### src/rtl/uart_tx_arbiter.sv
// rtl/uart_tx_arbiter.sv - round-robin, packet-locked arbiter sharing one UART transmitter
// Sources are granted one byte per IDLE visit; an unfinished packet keeps the lock until its last byte or a timeout.
module uart_tx_arbiter #(
  parameter int NUM_REQ      = 2,
  parameter int BUSY_LAT     = 2,
  parameter int LOCK_TIMEOUT = 1024,
  localparam int GW          = (NUM_REQ > 1) ? $clog2(NUM_REQ) : 1
) (
  input  logic                 i_clk,
  input  logic                 i_rst,
  input  logic [NUM_REQ-1:0]   i_req_valid,
  input  logic [8*NUM_REQ-1:0] i_req_data,
  input  logic [NUM_REQ-1:0]   i_req_last,
  output logic [NUM_REQ-1:0]   o_req_ready,
  output logic [7:0]           o_uart_dat_di,
  output logic                 o_uart_dat_we,
  input  logic                 i_uart_tx_busy,
  output logic [GW-1:0]        o_grant_id,
  output logic                 o_locked,
  output logic                 o_lock_abort
);

  localparam int CW = (LOCK_TIMEOUT > 1) ? $clog2(LOCK_TIMEOUT) : 1;
  localparam int SW = (BUSY_LAT > 1) ? $clog2(BUSY_LAT) : 1;
  localparam logic [CW-1:0] TO_LAST     = CW'(LOCK_TIMEOUT - 1);
  localparam logic [SW-1:0] SETTLE_LAST = SW'(BUSY_LAT - 1);
  localparam logic [GW-1:0] RR_INIT     = GW'(NUM_REQ - 1);

  typedef enum logic [1:0] {S_IDLE, S_ISSUE, S_SETTLE, S_DRAIN} state_t;

  state_t          r_state;
  state_t          w_next;
  logic [GW-1:0]   r_rr_ptr;
  logic [GW-1:0]   r_grant_id;
  logic [7:0]      r_dat_di;
  logic            r_locked;
  logic            r_lock_abort;
  logic [CW-1:0]   r_to_cnt;
  logic [SW-1:0]   r_settle_cnt;

  logic [GW-1:0]   w_winner;
  logic [GW-1:0]   w_hi;
  logic [GW-1:0]   w_lo;
  logic            w_hi_found;
  logic            w_lo_found;
  logic            w_found;
  logic            w_owner_valid;
  logic            w_xfer;
  logic            w_count;
  logic [7:0]      w_byte;
  logic            w_last;

  // Lowest valid index above rr_ptr wins; otherwise wrap to the lowest valid index overall.
  always_comb begin
    w_hi       = '0;
    w_lo       = '0;
    w_hi_found = 1'b0;
    w_lo_found = 1'b0;
    for (int i = NUM_REQ - 1; i >= 0; i--) begin
      if (i_req_valid[i]) begin
        w_lo       = GW'(i);
        w_lo_found = 1'b1;
        if (GW'(i) > r_rr_ptr) begin
          w_hi       = GW'(i);
          w_hi_found = 1'b1;
        end
      end
    end
    w_owner_valid = i_req_valid[r_grant_id];
    if (r_locked) begin
      w_found  = w_owner_valid;
      w_winner = r_grant_id;
    end else if (w_hi_found) begin
      w_found  = 1'b1;
      w_winner = w_hi;
    end else begin
      w_found  = w_lo_found;
      w_winner = w_lo;
    end
  end

  always_comb begin
    w_byte = '0;
    for (int i = 0; i < NUM_REQ; i++) begin
      if (GW'(i) == w_winner) begin
        w_byte = i_req_data[8*i +: 8];
      end
    end
    w_last = i_req_last[w_winner];
  end

  // Ready is held low while reset is asserted so no source sees a spurious accept.
  assign w_xfer  = (r_state == S_IDLE) && !i_uart_tx_busy && w_found && !i_rst;
  assign w_count = (r_state == S_IDLE) && r_locked && !w_owner_valid;

  always_comb begin
    o_req_ready = '0;
    for (int i = 0; i < NUM_REQ; i++) begin
      o_req_ready[i] = w_xfer && (GW'(i) == w_winner);
    end
  end

  always_ff @(posedge i_clk or posedge i_rst) begin
    if (i_rst) begin
      r_state <= S_IDLE;
    end else begin
      r_state <= w_next;
    end
  end

  always_comb begin
    w_next = r_state;
    case (r_state)
      S_IDLE:   if (w_xfer) w_next = S_ISSUE;
      S_ISSUE:  w_next = S_SETTLE;
      S_SETTLE: if (r_settle_cnt == SETTLE_LAST) w_next = S_DRAIN;
      S_DRAIN:  if (!i_uart_tx_busy) w_next = S_IDLE;
      default:  w_next = S_IDLE;
    endcase
  end

  always_comb begin
    o_uart_dat_we = (r_state == S_ISSUE);
  end

  always_ff @(posedge i_clk or posedge i_rst) begin
    if (i_rst) begin
      r_rr_ptr     <= RR_INIT;
      r_grant_id   <= '0;
      r_dat_di     <= '0;
      r_locked     <= 1'b0;
      r_lock_abort <= 1'b0;
      r_to_cnt     <= '0;
      r_settle_cnt <= '0;
    end else begin
      r_lock_abort <= 1'b0;
      if (r_state == S_SETTLE) begin
        r_settle_cnt <= r_settle_cnt + 1'b1;
      end else begin
        r_settle_cnt <= '0;
      end
      if (w_xfer) begin
        r_dat_di   <= w_byte;
        r_grant_id <= w_winner;
        r_rr_ptr   <= w_winner;
        r_locked   <= ~w_last;
        r_to_cnt   <= '0;
      end else if (w_count) begin
        if (r_to_cnt == TO_LAST) begin
          r_locked     <= 1'b0;
          r_lock_abort <= 1'b1;
          r_to_cnt     <= '0;
        end else begin
          r_to_cnt <= r_to_cnt + 1'b1;
        end
      end else begin
        r_to_cnt <= '0;
      end
    end
  end

  assign o_uart_dat_di = r_dat_di;
  assign o_grant_id    = r_grant_id;
  assign o_locked      = r_locked;
  assign o_lock_abort  = r_lock_abort;

endmodule

### config.mk
export PLATFORM = asap7
export DESIGN_NAME = uart_tx_arbiter
export DESIGN_NICKNAME = d
export VERILOG_FILES = /design/src/rtl/uart_tx_arbiter.sv
export SDC_FILE = /design/constraint.sdc
export NUM_CORES = 1
export LEC_CHECK = 0
export BUFFER_PORTS_ARGS = -buffer_cell BUFx2_ASAP7_75t_R
export CAP_MARGIN = 20
export CELL_PAD_IN_SITES_DETAIL_PLACEMENT = 2
export CELL_PAD_IN_SITES_GLOBAL_PLACEMENT = 2
export CORE_ASPECT_RATIO = 0.7
export CORE_MARGIN = 0.5
export CORE_UTILIZATION = 32
export CORNER = TC
export DETAILED_ROUTE_END_ITERATION = 10
export GPL_ROUTABILITY_DRIVEN = 0
export GPL_TIMING_DRIVEN = 1
export HOLD_SLACK_MARGIN = 2.0
export PLACE_DENSITY_LB_ADDON = 0.3
export SYNTH_ARGS = -nofsm -noshare
export SYNTH_HDL_FRONTEND = slang
export SYNTH_SLANG_ARGS = --single-unit
### constraint.sdc
# times in ps, capacitances in fF
create_clock -name i_clk -period 240 [get_ports i_clk]
set_input_delay 48 -clock i_clk [delete_from_list [all_inputs] [get_ports i_clk]]
set_output_delay 48 -clock i_clk [all_outputs]
set_load 5 [all_outputs]
==> results of run 1 <==
-- what timing repair did --
action	4_1_cts	5_1_grt
gates cloned	1	1
pin swaps	19	14
setup buffers	10	7
gates resized for setup	24	4
setup endpoints to repair	25	26
-- final timing paths --
| path | endpoint | start | cells past startpoint | slack, ps |
|---|---|---|---|---|
| min in group i_clk | o_locked | i_req_last[1] | 3 | 18 |
| max in group asynchronous | o_uart_dat_di[2] | i_rst | 3 | 153 |
| worst min register to register | r_settle_cnt | r_settle_cnt | 1 | 62 |
| worst max-delay path | o_req_ready[1] | o_locked | 5 | -68 |
| worst max register to register | o_locked | o_grant_id | 6 | -24 |
| worst min-delay path | r_to_cnt[3] | i_rst | 2 | 7 |
-- registers in the layout, indices dropped and copies added, names as in the netlist --
register       count
o_grant_id         1
o_lock_abort       1
o_locked           1
o_uart_dat_di      8
r_rr_ptr           1
r_settle_cnt       1
r_state            2
r_to_cnt          10
-- layout make-up --
cell class              count  area [um2]  area share
inverters                  17       0.831      0.0271
well taps                  48        1.40      0.0456
tie cells                  25        1.09      0.0356
flip-flops and latches     25        9.48       0.309
multi-input cells          91        10.4       0.337
repair buffers             79        7.22       0.235
clock inverters             1      0.0875     0.00285
clock buffers               3       0.219     0.00713
-- per-layer routing --
metal | part of all wire | up-vias
M7 | 0 | -
M6 | 0 | 0
M5 | 0.040 | 0
M4 | 0.056 | 33
M3 | 0.54 | 68
M2 | 0.36 | 952
M1 | - | 654
-- kinds of logic after synthesis --
group,count (synthesis),share of synthesized area
AOI/OAI and AO/OA,38,0.246
xor gates and xnor gates,2,0.0158
buffers and inverters,21,0.0510
DFF,25,0.467
other,1,0.00215
and+or+nand+nor,49,0.219
-- where the power goes --
part / total [uW] / internal (uW) / switching [uW]
sequential: 171 / 152 / 19.4
clock: 56.5 / 15.2 / 41.3
combinational: 433 / 219 / 214
-- per-stage QoR --
| stage | instance area, um2 | setup TNS (ps) |
|---|---|---|
| 2_1_floorplan | 21.7 | -128 |
| 3_3_place_gp | 28.0 | -55.7 |
| 3_5_place_dp | 28.0 | -91.8 |
| 4_1_cts | 30.0 | -268 |
| 5_1_grt | 30.7 | -516 |
| 6_report | 30.7 | -359 |
-- synth_stat cells (all sizes together) --
cell	number
OR3	6
INV	17
NOR3	1
OR2	4
TIEHI	1
OA31	8
OR4	2
NAND2	8
AO32	1
AO211	1
OR5	2
AO21	9
DFFASRHQN	25
OAI21	4
AOI211	1
BUF	4
AND3	16
XOR2	2
OA21	12
AOI21	2
NOR2	4
AND2	6
==> flow_summary.toml, run 1 <==
[run_status]
status = "finished, violations left"
violations = "setup timing"

[sta]
worst_clock_skew_ps = 5.09
setup_viol = 19
report.final.slew_viol_count = 0
worstMarginPinSlew_ps = 95.1
period_needed_ps = 308
relSlewSlack = 0.703
setup_ws_ps = -68.4
max_freq_mhz = 3240
worst_hold_slack_ps = 6.57
hold_violations = 0
rsz0062_at_grt = "yes"
fin_crit_sh = 1.29

[finish]
drive_above_1_share = 0.523
design.final.nets = 265
diodes = 0
final_util = 0.501
layout.cells.most_common_list = "BUFx3 (39), BUFx2 (34), DFFASRHQNx1 (25), TIEHIx1 (25), AND3x1 (16)"
fillers = 397
layout.cells.non_filler = 289
final_common_cell = "BUFx3"
area_delta_synth_final_pct = 51.0

[clock_tree]
clkSinkCount = 25
cts_root_buffer = "BUFx2"
clock_latency_ps = 53
cts_tree = "done"
cts_buffers = 3
clk_pin_slew_worst_paths_ps = 47
cts.hold.buffers_added = 0
clockBufferDepth = 2
htreeDepth = 1

[yosys]
syn-mean-instance-area_um2 = 0.149
yosysTopAreaCell = "DFFASRHQNx1"
syn_inst = 136
ys_types = 22
ys_ff_latch = 25
yosysWarnings = 1
synth_seq_area_share = 0.467
syn_area_um2 = 20.3
yosysTopAreaCellShare = 0.467
synthTopCellsByArea = "DFFASRHQNx1 (47%), OA31x2 (8.6%), AND3x1 (6.9%)"

[global_routing]
grtUsagem2 = 0.177
gr-usage-all-layers = 0.0891
grt_pass1_wl_um = 873
grt_pass1_vias = 1843
overflow = 0
busiest_layer = "M3"
grt_max_degree = 17
grt.m3_usage = 0.196
use_m4 = 0.0277

[route]
wl_m3_um = 308
postRouteAntennaNets = 0
m2Wirelength_um = 208
viasPerCell = 5.91
route.m4.wl_um = 32
drt_iter0_markers = 40
drc = 0
vias = 1707
firstDrtPassIters = 3
drt_wl_total_um = 573
wl_per_cell_um = 1.98

[worst_setup_path]
worstPathMaxFanout = 11
critical_path_class = "reg2out"
cp.buffers_inverters = 2
end_kind = "output pin"
critPathTopFamily = "flip-flops"
slowest_stage = "DFFASRHQNx1"
crit_chain = "NAND2x1 -> AOI21x1 -> BUFx3 -> OA21x2 -> BUFx3"
arrival_ps = 260
cpPeakStageDelay_ps = 82
crit_top_cell = "BUFx3"
crit_required_ps = 192
worstSetupStartpointType = "register"

[die]
rows = 24
die_area_um2 = 80.7
io_pins = 37
initial_core_util = 0.332
die_w_um = 10.5
die-height_um = 7.67
coreArea_um2 = 61.2

[power_and_ir_drop]
power_uw = 661
ir_drop_mv = 6.61
power_leakage_uw = 0.0250
power.density_mw_per_mm2 = 21500

[placement]
hpwl_um = 401
dp.cells = 269
io_buffers = 36
place_ws_ps = -24.2

[hold_path]
min-delay-path-class = "in2async"

[run]
cap_violations = 0
(Power assumes the default switching activity.)
==> run 2: changes to the inputs <==
--- a/config.mk
+++ b/config.mk
@@ -11,8 +11,9 @@
 export CELL_PAD_IN_SITES_GLOBAL_PLACEMENT = 2
 export CORE_ASPECT_RATIO = 0.7
 export CORE_MARGIN = 0.5
-export CORE_UTILIZATION = 32
+export CORE_UTILIZATION = 33
 export CORNER = TC
+export CTS_BUF_LIST = BUFx4_ASAP7_75t_R BUFx8_ASAP7_75t_R
 export DETAILED_ROUTE_END_ITERATION = 10
 export GPL_ROUTABILITY_DRIVEN = 0
 export GPL_TIMING_DRIVEN = 1
==> flow_summary.toml, run 2 (same netlist as run 1, synthesis figures left out) <==
[power_and_ir_drop]
ir_drop_mv = 6.05
power.density_mw_per_mm2 = 21800
switchingPower_uw = 275
power_frac_comb = 0.637
power_leakage_uw = 0.0240
internal_power_uw = 384
seq_power_share = 0.262
swShare = 0.417
p_clk_frac = 0.102
power_uw = 659

[sta]
worstMarginPinSlew_ps = 89.2
max_freq_mhz = 3300
fin_crit_sh = 1.26
relSlewSlack = 0.721
report.final.slew_viol_count = 0
setup_viol = 14
setup_ws_ps = -62.6
tns_ps = -219
hold_violations = 0
period_needed_ps = 303
rsz0062_at_grt = "yes"
worst_clock_skew_ps = 3.43

[placement]
hpwl_um = 411
dp.cells = 267
io_buffers = 36

[clock_tree]
clockBufferDepth = 2
cts_root_buffer = "BUFx4"
clock_latency_ps = 56
clk_pin_slew_worst_paths_ps = 29
cts_tree = "done"
cts_buffers = 3
clkSinkCount = 25
htreeDepth = 1

[global_routing]
gr-usage-all-layers = 0.0891
grt_pass1_vias = 1696
grt_max_degree = 17
overflow = 0
grt_pass1_wl_um = 853

[worst_setup_path]
crit_required_ps = 192
cpPeakStageDelay_ps = 72
r2r_end = "r_to_cnt[8]"
worstSetupStartpointType = "register"
end_kind = "output pin"
arrival_ps = 255
critical_path_class = "reg2out"
slowest_stage = "DFFASRHQNx1"
worstPathMaxFanout = 2
r2r_slack_ps = -18
r2r-start = "r_to_cnt[1]"
startpoint = "r_state[0]"
crit_chain = "NAND2x2 -> OR3x1 -> OR4x1 -> INVx2 -> BUFx6f"
setup.worst_path.end = "o_req_ready[0]"
reg2regPathDepth = 5

[die]
die_area_um2 = 78.5
die-height_um = 7.56
die_w_um = 10.4
rows = 24
initial_core_util = 0.337
io_pins = 37
coreArea_um2 = 60.2

[finish]
diodes = 0
final_common_cell = "BUFx2"
layout.cells.non_filler = 282
design.final.nets = 258
fillers = 394
area_delta_synth_final_pct = 48.7
layout.cells.most_common_list = "BUFx2 (31), BUFx3 (27), DFFASRHQNx1 (25), TIEHIx1 (25), AND3x1 (16)"
drive_above_1_share = 0.513
largest_reg_flops = 10
top_register = "r_to_cnt"

[run_status]
status = "finished, violations left"
violations = "setup timing"

[route]
wl_per_cell_um = 1.94
route.m4.wl_um = 34
drc = 0
viasPerCell = 5.99
firstDrtPassIters = 2
wl_m3_um = 287
drt_iter0_markers = 14
drt_wl_total_um = 547
vias = 1688
m2Wirelength_um = 203
postRouteAntennaNets = 0

[hold_path]
min-delay-path-class = "in2async"

[run]
cap_violations = 0
-- run 2: critical path: cells and delay by family (launching register included) --
family,cells,cell delay (ps)
buf+inv,2,31
flops,1,72
simple gates,3,94
-- run 2: metal layers --
metal	vias to the layer above	share of wire	global-route usage
M1	641	-	-
M2	943	0.37	0.186
M3	71	0.52	0.195
M4	33	0.062	0.0280
M5	0	0.038	0.0208
M6	0	0	0
M7	-	0	0
-- run 2: timing repair --
item	4_1_cts	5_1_grt
resized for setup	29	7
setup buffers	9	5
endpoints found under the hold margin	0	0
pin swaps	18	5
endpoints found under the setup margin	17	17
cloned	1	1
hold buffers	0	0
-- run 2: per-stage QoR --
step	cell area (um2)	utilization	setup WS, ps	hold slack, ps
2_1_floorplan	21.7	-	-37.0	56.6
3_3_place_gp	27.8	0.463	-18.0	60.0
3_5_place_dp	27.8	0.463	-19.7	61.7
4_1_cts	29.7	0.493	-60.9	8.13
5_1_grt	30.2	0.502	-70.4	9.06
6_report	30.2	0.502	-62.6	7.24
-- run 2: power groups by stage --
stage	clock, uW	combinational [uW]	sequential [uW]
after floorplan	0	249	175
after global placement	0	348	174
after detailed placement	0	356	176
after CTS	66.9	407	172
after global routing	71.1	436	175
final	67.0	420	172
-- run 2: worst min-delay path by stage --
stage / startpoint / end / slack [ps] / cells past startpoint
after detailed placement: r_settle_cnt / r_settle_cnt / 62 / 1
after global routing: i_rst / o_lock_abort / 9 / 2
final: i_rst / o_lock_abort / 7 / 2
after CTS: i_rst / o_lock_abort / 8 / 2
after global placement: r_settle_cnt / r_settle_cnt / 60 / 1
after floorplan: i_uart_tx_busy / r_state[0] / 57 / 2
-- run 2: final cells by class --
cell class	count	area, um2	area share
Clock buffer	3	0.306	0.0101
Tie cell	25	1.09	0.0362
Inverter	17	0.860	0.0285
Sequential cell	25	9.48	0.314
Tap cell	48	1.40	0.0463
Clock inverter	1	0.0875	0.00290
Multi-Input combinational cell	91	10.4	0.345
Timing Repair Buffer	72	6.58	0.218
==> run 3: changes to the inputs <==
--- a/config.mk
+++ b/config.mk
@@ -11,7 +11,7 @@
 export CELL_PAD_IN_SITES_GLOBAL_PLACEMENT = 2
 export CORE_ASPECT_RATIO = 0.7
 export CORE_MARGIN = 0.5
-export CORE_UTILIZATION = 33
+export CORE_UTILIZATION = 30
 export CORNER = TC
 export CTS_BUF_LIST = BUFx4_ASAP7_75t_R BUFx8_ASAP7_75t_R
 export DETAILED_ROUTE_END_ITERATION = 10
@@ -22,3 +22,4 @@
 export SYNTH_ARGS = -nofsm -noshare
 export SYNTH_HDL_FRONTEND = slang
 export SYNTH_SLANG_ARGS = --single-unit
+export TNS_END_PERCENT = 100
==> flow_summary.toml, run 3 (same netlist as run 1, synthesis figures left out) <==
[die]
io_pins = 37
rows = 25
die-height_um = 7.88
die_area_um2 = 85.4
die_w_um = 10.8
initial_core_util = 0.308
coreArea_um2 = 66.0

[route]
wl_per_cell_um = 1.85
postRouteAntennaNets = 0
firstDrtPassIters = 2
vias = 1731
drt_iter0_markers = 32
drt_wl_total_um = 530
viasPerCell = 6.03
drc = 0

[worst_setup_path]
cpPeakStageDelay_ps = 76
crit_required_ps = 192
worstPathMaxFanout = 11
end_kind = "output pin"
critical_path_class = "reg2out"
arrival_ps = 257
crit_chain = "BUFx3 -> NOR2x1 -> BUFx3 -> OA21x2 -> BUFx3"
worstSetupStartpointType = "register"
slowest_stage = "DFFASRHQNx1"
crit_top_cell = "BUFx3"

[run_status]
violations = "setup timing"
status = "finished, violations left"

[sta]
rsz0062_at_grt = "yes"
hold_violations = 0
max_freq_mhz = 3280
period_needed_ps = 305
setup_viol = 16
worst_clock_skew_ps = 4.28
tns_ps = -229
fin_crit_sh = 1.27
relSlewSlack = 0.814
worstMarginPinSlew_ps = 59.6
report.final.slew_viol_count = 0
setup_ws_ps = -64.6

[power_and_ir_drop]
power_frac_comb = 0.646
power.density_mw_per_mm2 = 22000
seq_power_share = 0.255
internal_power_uw = 398
swShare = 0.407
p_clk_frac = 0.099
power_leakage_uw = 0.0242
power_uw = 672
ir_drop_mv = 5.30
switchingPower_uw = 273

[clock_tree]
cts_buffers = 3
cts_tree = "done"
clkSinkCount = 25
clk_pin_slew_worst_paths_ps = 31
clockBufferDepth = 2
htreeDepth = 1
cts.hold.buffers_added = 0
clock_latency_ps = 57
cts_root_buffer = "BUFx4"

[finish]
final_common_cell = "BUFx3"
largest_reg_flops = 10
design.final.nets = 261
drive_above_1_share = 0.515
area_delta_synth_final_pct = 50.0
top_register = "r_to_cnt"
diodes = 0
layout.cells.most_common_list = "BUFx3 (34), BUFx2 (31), DFFASRHQNx1 (25), TIEHIx1 (25), AND3x1 (16)"

[placement]
io_buffers = 36
place_ws_ps = -23.2
hpwl_um = 398

[global_routing]
overflow = 0
gr-usage-all-layers = 0.0783
grt_max_degree = 16
grt_pass1_wl_um = 825
grt_pass1_vias = 1765

[hold_path]
min-delay-path-class = "in2async"

[run]
cap_violations = 0
## run 3: changes by cell type in the layout (fill, tap and decap cells not counted)
| cell | previous run | this run |
|---|---|---|
| NOR2x1 | 2 | 3 |
| INVx3 | 0 | 2 |
| BUFx12f | 0 | 2 |
| BUFx4f | 3 | 2 |
| BUFx6f | 11 | 6 |
| NOR2x2 | 3 | 2 |
| INVx4 | 3 | 1 |
| BUFx3 | 27 | 34 |
## run 3: cell type report
type                            count  area, um2
Tap cell                           50       1.46
Inverter                           17      0.831
Clock inverter                      1     0.0875
Fill cell                         426       35.5
Sequential cell                    25       9.48
Multi-Input combinational cell     91       10.4
Tie cell                           25       1.09
Timing Repair Buffer               75       6.87
Clock buffer                        3      0.306
## run 3: layer usage
metal | up-vias | routed length (um) | track usage
M6 | 0 | 0 | 0
M1 | 646 | - | -
M2 | 980 | 214 | 0.172
M3 | 70 | 262 | 0.161
M7 | - | 0 | 0
M4 | 35 | 28 | 0.0245
M5 | 0 | 24 | 0.0218
## run 3: per-stage QoR
step                std cells   util  hold slack [ps]  instance area, um2
CTS                       282  0.449             12.4                29.6
floorplan                 160      -             56.6                21.7
global route              287  0.462             12.6                30.5
finish                    287  0.462             11.0                30.5
global placement          271  0.425             60.8                28.0
detailed placement        271  0.425             63.2                28.0
## run 3: power groups by stage
| stage | Combinational [uW] | Sequential, uW | Clock [uW] |
|---|---|---|---|
| 2_1_floorplan | 249 | 175 | 0 |
| 3_3_place_gp | 351 | 174 | 0 |
| 3_5_place_dp | 359 | 176 | 0 |
| 4_1_cts | 404 | 172 | 67.8 |
| 5_1_grt | 452 | 174 | 71.4 |
| 6_report | 434 | 172 | 66.4 |
## run 3: path summary, 6_finish.rpt
path / start / end / slack, ps / cells after the start
worst max-delay path: o_locked / o_req_ready[1] / -65 / 5
worst min-delay path: i_rst / r_to_cnt[6] / 11 / 3
worst max register to register: r_to_cnt[3] / r_to_cnt[8] / -13 / 5
worst min register to register: r_settle_cnt / r_settle_cnt / 60 / 1
max in group asynchronous: i_rst / r_rr_ptr / 187 / 3
min in group i_clk: i_uart_tx_busy / r_state[0] / 13 / 3
## run 3: worst max-delay path, delay by kind of cell (launching register included)
| kind | cells | cell delay, ps |
|---|---|---|
| buf+inv | 3 | 81 |
| flops | 1 | 76 |
| compound gates | 1 | 26 |
| simple gates | 1 | 15 |
## run 3: what timing repair did
item                                    4_1_cts  5_1_grt
pin swaps                                     8        7
hold endpoints to repair                      0        0
gates resized for setup                      22        6
endpoints found under the setup margin       20       22
cloned                                        1        1
setup buffers                                 8        5
